File: config.mk
export PLATFORM = ihp-sg13g2
export DESIGN_NAME = pipeline_stall_ctrl_flat
export DESIGN_NICKNAME = d
export VERILOG_FILES = /design/src/rtl/pipeline_stall_ctrl_if.sv /design/src/rtl/pipeline_stall_ctrl.sv /design/src/flat_wrapper.sv
export SDC_FILE = /design/constraint.sdc
export NUM_CORES = 1
export LEC_CHECK = 0
export BUFFER_PORTS_ARGS = -buffer_cell sg13g2_buf_4
export CAP_MARGIN = 15
export CORE_MARGIN = 20
export CORE_UTILIZATION = 25
export CTS_CLUSTER_DIAMETER = 150
export DETAILED_ROUTE_END_ITERATION = 10
export SLEW_MARGIN = 10
export SYNTH_ARGS = -nofsm -noshare
export SYNTH_HDL_FRONTEND = slang
export SYNTH_SLANG_ARGS = --single-unit
export TNS_END_PERCENT = 20
File: constraint.sdc
create_clock -name clk -period 1.86 [get_ports clk]
set_input_delay 0.558 -clock clk [delete_from_list [all_inputs] [get_ports clk]]
set_output_delay 0.558 -clock clk [all_outputs]
set_load 0.1 [all_outputs]
File: src/rtl/pipeline_stall_ctrl_if.sv
// Hazard-control bundle between the RV32IM pipeline datapath and its stall/flush controller.
// The datapath (master) reports hazard sources; the controller (slave) returns the stall and flush controls.
interface pipeline_stall_ctrl_if #(
    parameter int CNT_W = 32
);
    logic             MemReadE;
    logic [4:0]       RD_E;
    logic [4:0]       Rs1_D;
    logic [4:0]       Rs2_D;
    logic             UseRs1D;
    logic             UseRs2D;
    logic             IsDivE;
    logic             PCSrcE;
    logic             StallF;
    logic             StallD;
    logic             StallE;
    logic             FlushD;
    logic             FlushE;
    logic             FlushM;
    logic             DivBusy;
    logic             DivDone;
    logic [CNT_W-1:0] StallCount;

    modport master (
        output MemReadE, RD_E, Rs1_D, Rs2_D, UseRs1D, UseRs2D, IsDivE, PCSrcE,
        input  StallF, StallD, StallE, FlushD, FlushE, FlushM, DivBusy, DivDone, StallCount
    );

    modport slave (
        input  MemReadE, RD_E, Rs1_D, Rs2_D, UseRs1D, UseRs2D, IsDivE, PCSrcE,
        output StallF, StallD, StallE, FlushD, FlushE, FlushM, DivBusy, DivDone, StallCount
    );
endinterface

File: src/rtl/pipeline_stall_ctrl.sv
// Stall/flush controller for the RV32IM 5-stage pipeline: load-use bubbles, multi-cycle
// divide hold in EX, branch redirect flushes, and a saturating stall-cycle counter.
module pipeline_stall_ctrl #(
    parameter int DIV_LATENCY = 32,
    parameter int CNT_W       = 32
) (
    input  logic                 clk,
    input  logic                 rst,
    pipeline_stall_ctrl_if.slave bus
);

    typedef enum logic [0:0] {
        IDLE     = 1'b0,
        DIV_BUSY = 1'b1
    } state_t;

    // The first divide cycle is spent in IDLE, so DIV_BUSY covers the remaining DIV_LATENCY-1.
    localparam logic [7:0]       DIV_LOAD  = 8'(DIV_LATENCY - 2);
    localparam logic [CNT_W-1:0] CNT_MAX   = {CNT_W{1'b1}};
    localparam logic [CNT_W-1:0] CNT_ONE   = {{(CNT_W-1){1'b0}}, 1'b1};

    state_t           state_r;
    state_t           state_nxt_s;
    logic [7:0]       div_cnt_r;
    logic [7:0]       div_cnt_nxt_s;
    logic             div_done_r;
    logic             div_done_nxt_s;
    logic [CNT_W-1:0] stall_count_r;

    logic             load_use_s;
    logic             div_stall_s;
    logic             stall_f_s;
    logic             stall_d_s;
    logic             stall_e_s;
    logic             flush_d_s;
    logic             flush_e_s;
    logic             flush_m_s;

    function automatic logic src_match(input logic use_src, input logic [4:0] rd, input logic [4:0] rs);
        return use_src & (rd == rs);
    endfunction

    // Divide sequencing plus priority resolution of divide stall, branch flush and load-use bubble.
    always_comb begin
        state_nxt_s    = state_r;
        div_cnt_nxt_s  = div_cnt_r;
        div_done_nxt_s = 1'b0;
        div_stall_s    = 1'b0;
        stall_f_s      = 1'b0;
        stall_d_s      = 1'b0;
        stall_e_s      = 1'b0;
        flush_d_s      = 1'b0;
        flush_e_s      = 1'b0;
        flush_m_s      = 1'b0;
        load_use_s     = bus.MemReadE & (bus.RD_E != 5'd0) &
                         (src_match(bus.UseRs1D, bus.RD_E, bus.Rs1_D) |
                          src_match(bus.UseRs2D, bus.RD_E, bus.Rs2_D));
        if (!rst) begin
            state_nxt_s   = IDLE;
            div_cnt_nxt_s = 8'd0;
        end else begin
            case (state_r)
                IDLE: begin
                    // A just-finished divide still shows IsDivE while it leaves EX; do not restart on it.
                    if (bus.IsDivE && !bus.PCSrcE && !div_done_r) begin
                        div_stall_s   = 1'b1;
                        state_nxt_s   = DIV_BUSY;
                        div_cnt_nxt_s = DIV_LOAD;
                    end else begin
                        div_stall_s   = 1'b0;
                    end
                end
                DIV_BUSY: begin
                    div_stall_s = 1'b1;
                    if (div_cnt_r == 8'd0) begin
                        state_nxt_s    = IDLE;
                        div_done_nxt_s = 1'b1;
                    end else begin
                        div_cnt_nxt_s  = div_cnt_r - 8'd1;
                    end
                end
                default: begin
                    state_nxt_s   = IDLE;
                    div_cnt_nxt_s = 8'd0;
                end
            endcase

            if (div_stall_s) begin
                stall_f_s = 1'b1;
                stall_d_s = 1'b1;
                stall_e_s = 1'b1;
                flush_m_s = 1'b1;
            end else if (bus.PCSrcE) begin
                flush_d_s = 1'b1;
                flush_e_s = 1'b1;
            end else if (load_use_s) begin
                stall_f_s = 1'b1;
                stall_d_s = 1'b1;
                flush_e_s = 1'b1;
            end else begin
                stall_f_s = 1'b0;
            end
        end
    end

    // Divide FSM state, remaining-cycle counter and the registered completion pulse.
    always_ff @(posedge clk or negedge rst) begin
        if (!rst) begin
            state_r    <= IDLE;
            div_cnt_r  <= 8'd0;
            div_done_r <= 1'b0;
        end else begin
            state_r    <= state_nxt_s;
            div_cnt_r  <= div_cnt_nxt_s;
            div_done_r <= div_done_nxt_s;
        end
    end

    // Stall-cycle performance counter, saturating at all-ones.
    always_ff @(posedge clk or negedge rst) begin
        if (!rst) begin
            stall_count_r <= '0;
        end else if (stall_f_s && (stall_count_r != CNT_MAX)) begin
            stall_count_r <= stall_count_r + CNT_ONE;
        end else begin
            stall_count_r <= stall_count_r;
        end
    end

    assign bus.StallF     = stall_f_s;
    assign bus.StallD     = stall_d_s;
    assign bus.StallE     = stall_e_s;
    assign bus.FlushD     = flush_d_s;
    assign bus.FlushE     = flush_e_s;
    assign bus.FlushM     = flush_m_s;
    assign bus.DivBusy    = div_stall_s;
    assign bus.DivDone    = div_done_r;
    assign bus.StallCount = stall_count_r;

endmodule

File: src/flat_wrapper.sv
// flat-port wrapper written by rule: the top's interface ports become plain ports
module pipeline_stall_ctrl_flat 
#(
    parameter int DIV_LATENCY = 32,
    parameter int CNT_W       = 32
)
  (clk, rst, bus_MemReadE, bus_RD_E, bus_Rs1_D, bus_Rs2_D, bus_UseRs1D, bus_UseRs2D, bus_IsDivE, bus_PCSrcE, bus_StallF, bus_StallD, bus_StallE, bus_FlushD, bus_FlushE, bus_FlushM, bus_DivBusy, bus_DivDone, bus_StallCount);
  pipeline_stall_ctrl_if #(.CNT_W(CNT_W)) bus_i ();
  input  logic clk;
  input  logic rst;
  input wire logic [$bits(bus_i.MemReadE)-1:0] bus_MemReadE;
  input wire logic [$bits(bus_i.RD_E)-1:0] bus_RD_E;
  input wire logic [$bits(bus_i.Rs1_D)-1:0] bus_Rs1_D;
  input wire logic [$bits(bus_i.Rs2_D)-1:0] bus_Rs2_D;
  input wire logic [$bits(bus_i.UseRs1D)-1:0] bus_UseRs1D;
  input wire logic [$bits(bus_i.UseRs2D)-1:0] bus_UseRs2D;
  input wire logic [$bits(bus_i.IsDivE)-1:0] bus_IsDivE;
  input wire logic [$bits(bus_i.PCSrcE)-1:0] bus_PCSrcE;
  output wire logic [$bits(bus_i.StallF)-1:0] bus_StallF;
  output wire logic [$bits(bus_i.StallD)-1:0] bus_StallD;
  output wire logic [$bits(bus_i.StallE)-1:0] bus_StallE;
  output wire logic [$bits(bus_i.FlushD)-1:0] bus_FlushD;
  output wire logic [$bits(bus_i.FlushE)-1:0] bus_FlushE;
  output wire logic [$bits(bus_i.FlushM)-1:0] bus_FlushM;
  output wire logic [$bits(bus_i.DivBusy)-1:0] bus_DivBusy;
  output wire logic [$bits(bus_i.DivDone)-1:0] bus_DivDone;
  output wire logic [$bits(bus_i.StallCount)-1:0] bus_StallCount;
  assign bus_i.MemReadE = bus_MemReadE;
  assign bus_i.RD_E = bus_RD_E;
  assign bus_i.Rs1_D = bus_Rs1_D;
  assign bus_i.Rs2_D = bus_Rs2_D;
  assign bus_i.UseRs1D = bus_UseRs1D;
  assign bus_i.UseRs2D = bus_UseRs2D;
  assign bus_i.IsDivE = bus_IsDivE;
  assign bus_i.PCSrcE = bus_PCSrcE;
  assign bus_StallF = bus_i.StallF;
  assign bus_StallD = bus_i.StallD;
  assign bus_StallE = bus_i.StallE;
  assign bus_FlushD = bus_i.FlushD;
  assign bus_FlushE = bus_i.FlushE;
  assign bus_FlushM = bus_i.FlushM;
  assign bus_DivBusy = bus_i.DivBusy;
  assign bus_DivDone = bus_i.DivDone;
  assign bus_StallCount = bus_i.StallCount;
  pipeline_stall_ctrl #(.DIV_LATENCY(DIV_LATENCY), .CNT_W(CNT_W)) u_core (.clk(clk), .rst(rst), .bus(bus_i));
endmodule
# [Yosys cells after proc, flatten, opt, wreduce, memory -nomap -nowiden]
# Cells that the tools add are included.
[word_totals] latch_bits=0 rom_bits=0 regBits=42 out_inout_bits=40 mem_count=0 word_cells=51 input_bits=22 ramBits=0
[op_classes] n_mux=26 reduce_logical=8 mul=0 eq_ne=5 bitwise=6 n_div=0 add_sub_neg=2 shifts=0 magnitude_cmp=0
[op_table] operator="32-bit by 1-bit adder with 32-bit output, second input constant" n=1
[op_table] operator="32-bit != test, second input constant" n=1
[op_table] operator="8-bit 2-to-1 mux" n=3
[op_table] operator="1-bit 2-to-1 mux" n=20
[op_table] operator="8-bit case mux with 2 select lines" n=1
[op_table] operator="5-bit == test" n=2
[op_table] operator="8-bit zero test" n=1
[op_table] operator="8-bit by 1-bit subtractor with 8-bit output, second input constant" n=1
[op_table] operator="5-bit nonzero test" n=1
[op_table] operator="1-bit AND" n=4
[op_table] operator="1-bit case mux with 2 select lines" n=2
[op_table] operator="1-bit logical AND" n=3
[op_table] operator="3-bit by 2-bit != test with 1-bit output, second input constant" n=1
[op_table] operator="3-bit != test, second input constant" n=1
[op_table] operator="1-bit zero test" n=2
[op_table] operator="2-bit AND reduction" n=1
[op_table] operator="1-bit NOT" n=1
[op_table] operator="1-bit OR" n=1

# [Longest topological paths before layout]
[logic_depth] depth_word=9 ltp_mapped=9 ltp_nobuf=6

# [Worst setup path before layout]
# No wires, ideal clock.
[synth_timing] kind="input to output" startpoint="input bus_RD_E[0]" endpoint="output bus_StallF" n_path_buf=2 path_stages=6 t_arrival_ns=1.675 required_time_ns=1.302 setup_slack_ns=-0.373 path_cell_list="xor2_1 -> nor4_2 -> a22oi_1 -> o21ai_1 -> buf_2 -> buf_1"
[synth_between] elab_chain_cells=8 elab_cells_between_ends=12 classes_between="eq/ne (2); mux (4); bitwise (5); reduce/logical (1)"
[synth_rtl] item="from (decl)" line_no="flat_wrapper.sv:12" rtl="input wire logic [$bits(bus_i.RD_E)-1:0] bus_RD_E;"
[synth_rtl] item="5-bit == test" line_no="pipeline_stall_ctrl.sv:40" rtl="return use_src & (rd == rs);"
[synth_rtl] item="1-bit AND" line_no="pipeline_stall_ctrl.sv:40"
[synth_rtl] item="1-bit OR" line_no="pipeline_stall_ctrl.sv:56" rtl="(src_match(bus.UseRs1D, bus.RD_E, bus.Rs1_D) |"
[synth_rtl] item="1-bit AND (*)" line_no="pipeline_stall_ctrl.sv:55" rtl="load_use_s = bus.MemReadE & (bus.RD_E != 5'd0) &"
[synth_rtl] item="1-bit 2-to-1 mux (*) (4 in series)"
[synth_rtl] item="to (decl)" line_no="flat_wrapper.sv:19" rtl="output wire logic [$bits(bus_i.StallF)-1:0] bus_StallF;"
# Mark *: on every way between the ends. The rest lies on a longest branch, timed or not.

# [Worst setup path in the final report]
[layout_timing] startpoint="input bus_Rs2_D[0]" endpoint="output bus_FlushE"
[layout_between] elab_chain_cells=8
[layout_rtl] item="from (decl)" line_no="flat_wrapper.sv:14" rtl="input wire logic [$bits(bus_i.Rs2_D)-1:0] bus_Rs2_D;"
[layout_rtl] item="5-bit == test" line_no="pipeline_stall_ctrl.sv:40"
[layout_rtl] item="1-bit AND" line_no="pipeline_stall_ctrl.sv:40"
[layout_rtl] item="1-bit OR" line_no="pipeline_stall_ctrl.sv:56"
[layout_rtl] item="1-bit AND" line_no="pipeline_stall_ctrl.sv:55"
[layout_rtl] item="1-bit 2-to-1 mux" line_no="pipeline_stall_ctrl.sv:96" rtl="end else if (load_use_s) begin"
[layout_rtl] item="1-bit 2-to-1 mux" line_no="pipeline_stall_ctrl.sv:93" rtl="end else if (bus.PCSrcE) begin"
[layout_rtl] item="1-bit 2-to-1 mux" line_no="pipeline_stall_ctrl.sv:88" rtl="if (div_stall_s) begin"
[layout_rtl] item="1-bit 2-to-1 mux" line_no="pipeline_stall_ctrl.sv:58" rtl="if (!rst) begin"
[layout_rtl] item="to (decl)" line_no="flat_wrapper.sv:23" rtl="output wire logic [$bits(bus_i.FlushE)-1:0] bus_FlushE;"
# No other way between the ends.

==> metrics.md <==
| Metric | Value |
|---|---|
| Failing checks | setup timing |
| Share of cells above drive strength 1 | 26.92% |
| Worst Hold Depth | 1 |
| Gr ovfl total | 0 |
| Full die area | 27910 µm² |
| I/O Pins | 62 |
| R2R cell count | 9 |
| Critical path data required time | 1.30 ns |
| Mapped cell area | 4037 µm² |
| Via count | 1796 |
| Row cnt | 32 |
| Avg Cell Area, Syn | 18.02 µm² |
| Crit path capture type | output port |
| Number of global-route vias before repair | 1968 |
| Crit path top cell by count | buf_8 |
| Worst r2r dst | u_core.bus.StallCount[1] |
| CTS buffer count | 9 |
| Die Span X | 167.1 µm |
| Area Overhead vs Synth | 32.00% |
| Drt initial violations | 37 |
| Final Net Count | 330 |
| Main combinational cell family by area after synthesis | simple AND/OR/NAND/NOR gates |
| Die Y | 167.1 µm |
| Critical path origin | bus_Rs2_D[0] |
| Max incr delay on CP | 0.16 ns |
| VDD IR max | 4.048 mV |
| Register area share after synthesis | 50.97% |
| Total global-route track usage | 4.070% |
| Setup WS post-layout | -0.1210 ns |
| Max-slew violations | 0 |
| Final Cell Area | 5329 µm² |
| Post-route insts no fill | 312 |
| Synth Flop Type | dfrbpq_1 |
| Routed WL | 8204 µm |
| CTS sink count | 42 |
| Initial antenna violation count | 0 |
| Largest net degree at the start of global routing | 9 |
| Max Root-Sink Buffers | 2 |
| Hold WS | 0.2971 ns |
| Worst slack at placement | -0.1684 ns |
| Fin crit share | 106.5% |
| Leak Pwr | 0.6567 µW |
| Worst Path Arrival | 1.42 ns |
| Detailed-route DRC error count | 0 |
| # diodes | 0 |
| Number of fill cells | 1004 |
| Hold WC Path Type | flip-flop to flip-flop |
| GPL Wtd Cong | 0.5515 |
| Fmax | 0.5048 GHz |
| # H-tree levels | 3 |
| PD cells | 415.0 nW/µm² |
| Worst-skew pair later-pin latency | 0.23 ns |
| Routed Antenna Nets | 0 |
| R2R Path Start | u_core.bus.StallCount[0] |
| HPWL Detailed | 6830 µm |
| Dpl cells | 296 |
| Yosys warnings | 1 |
| Synthesized netlist cell count | 224 |
| Initial Util | 26.34% |
| # setup viols final | 3 |
| DRT Pass-1 Iters | 4 |
| CP max FO | 3 |
| Slew HR | 88.79% |
| First-pass GRT wire length | 12730 µm |
| Dpl cell area | 4977 µm² |
| Distinct cells, synth | 28 |
| Cell count along the critical path | 7 |
| RSZ-0062 raised after global routing | true |
| Simple logic cell fraction of the synthesized area | 22.16% |
| Critical path capture point | bus_FlushE |
| Maxcap violations | 0 |
| Minimum clock period | 1.981 ns |
| Core outline area | 15330 µm² |
| Compound-cell area share of the yosys netlist | 7.008% |
| Critical-path cell list | buf_8, xor2_1, nor4_2, a22oi_1, o21ai_1, nor2b_2, buf_8 |
| Clock-pin slew on the worst setup and hold paths | 0.05 ns |
| Startpoint class of the critical path | input pin |
| Top delay family on crit path | simple AND/OR/NAND/NOR gates |
| Setup TNS | -0.3353 ns |
| Max-fanout violation count | 0 |
| WL/cell | 26.29 µm |
| Max Clock Skew | 0.008428 ns |
| Final Hold Viols | 0 |
| Mux contribution to synthesized area | 0.4495% |
| CTS tree | built |
| Worst Max-Slew Pin Slew | 0.2811 ns |
| Vias/cell | 5.756 |
| Syn_nets | 246 |
| WP buf/inv | 2 |
| Cts hold-fix bufs | 0 |
| CP max stage cell | nor4_2 |
| Tap cells | 0 |
| Kind of critical path | input pin to output port |
| Xor/xnor share of the synthesized area | 14.38% |
| Status | finished, violations left |
| FF+latch count, synth | 42 |
| Flop2flop setup slack | 0.26 ns |
| I/O Buffers | 61 |
| Root buf cell | buf_4 |
## worst register-to-register path: cells and delay by family, from the launching register on
kind | cells | stage delay (ns)
flip-flops | 1 | 0.26
AO/OA/AOI/OAI | 1 | 0.14
buffers and inverters | 3 | 0.31
XOR/XNOR | 1 | 0.08
AND/OR/NAND/NOR | 4 | 0.70
## worst min-delay path by stage
stage / slack [ns] / to / from
after floorplan: 0.27 / u_core.div_cnt_r[6] / u_core.div_cnt_r[6]
after global placement: 0.29 / u_core.div_cnt_r[7] / u_core.div_cnt_r[7]
after detailed placement: 0.29 / u_core.div_cnt_r[7] / u_core.div_cnt_r[7]
after CTS: 0.30 / u_core.div_cnt_r[7] / u_core.div_cnt_r[7]
after global routing: 0.31 / u_core.div_cnt_r[7] / u_core.div_cnt_r[7]
final: 0.30 / u_core.div_cnt_r[7] / u_core.div_cnt_r[7]
## cell usage after synthesis (all sizes together), types with 6 or more instances
library cell,instances,area (µm²)
and2,10,90.72
buf,11,137.9
a21o,7,88.91
inv,12,65.32
nand2,14,101.6
xor2,9,130.6
xnor2,31,450.0
nor2,10,72.58
nor2b,6,58.06
dfrbpq,42,2058
o21ai,11,99.79
nand4,14,152.4
nand3,18,163.3
## placed cells by master, fill, tap and decap left out, drive strengths merged, types with 9 or more instances in the layout
master,netlist,final
and2,10,10
buf,11,93
dfrbpq,42,42
inv,12,18
nand2,14,14
nand3,18,18
nand4,14,14
nor2,10,10
o21ai,11,11
xnor2,31,31
xor2,9,9
## timing repair
action	CTS	global route
pin swaps	14	7
setup buffers	4	0
resized for setup	13	3
setup endpoints to repair	3	28
## metal layers
layer | global-route usage (%) | routed length [µm] | vias up
Metal1 | - | - | 978
Metal2 | 9.543 | 4167 | 802
Metal3 | 7.013 | 3959 | 16
Metal4 | 0 | 78 | 0
Metal5 | 0 | 0 | -
## where the power goes
part           internal, µW  total [µW]  switching [µW]
Clock                   187         388             200
Combinational           169         458             290
Sequential             1310        1370            55.2
## metrics by stage
stage                     power (µW)  utilization (%)
final                           2211            34.77
after global routing            2291            34.77
after CTS                       2227            34.69
after detailed placement        1817            32.47
after global placement          1806            32.47
after floorplan                 1685                -
## cell type report
class / instances / area [µm²] / share of cell area (%)
Clock buffer: 9 / 130.6 / 2.451
Inverter: 12 / 67.13 / 1.260
Multi-Input combinational cell: 159 / 1787 / 33.54
Timing Repair Buffer: 84 / 1254 / 23.53
Clock inverter: 6 / 32.66 / 0.6129
Sequential cell: 42 / 2058 / 38.61
## logic make-up (layout without fill, tap and decap cells)
logic type	count (synthesis)	count (layout)
xor+xnor	40	40
compound gates	27	27
mux	1	1
flops	42	42
buf+inv	23	111
simple gates	91	91
## sequential cells by signal, summed over array words and instances, names as in the netlist
register,cells
u_core.bus.DivDone,1
u_core.bus.StallCount,32
u_core.div_cnt_r,8
u_core.state_r,1
(Power assumes the default switching activity.)
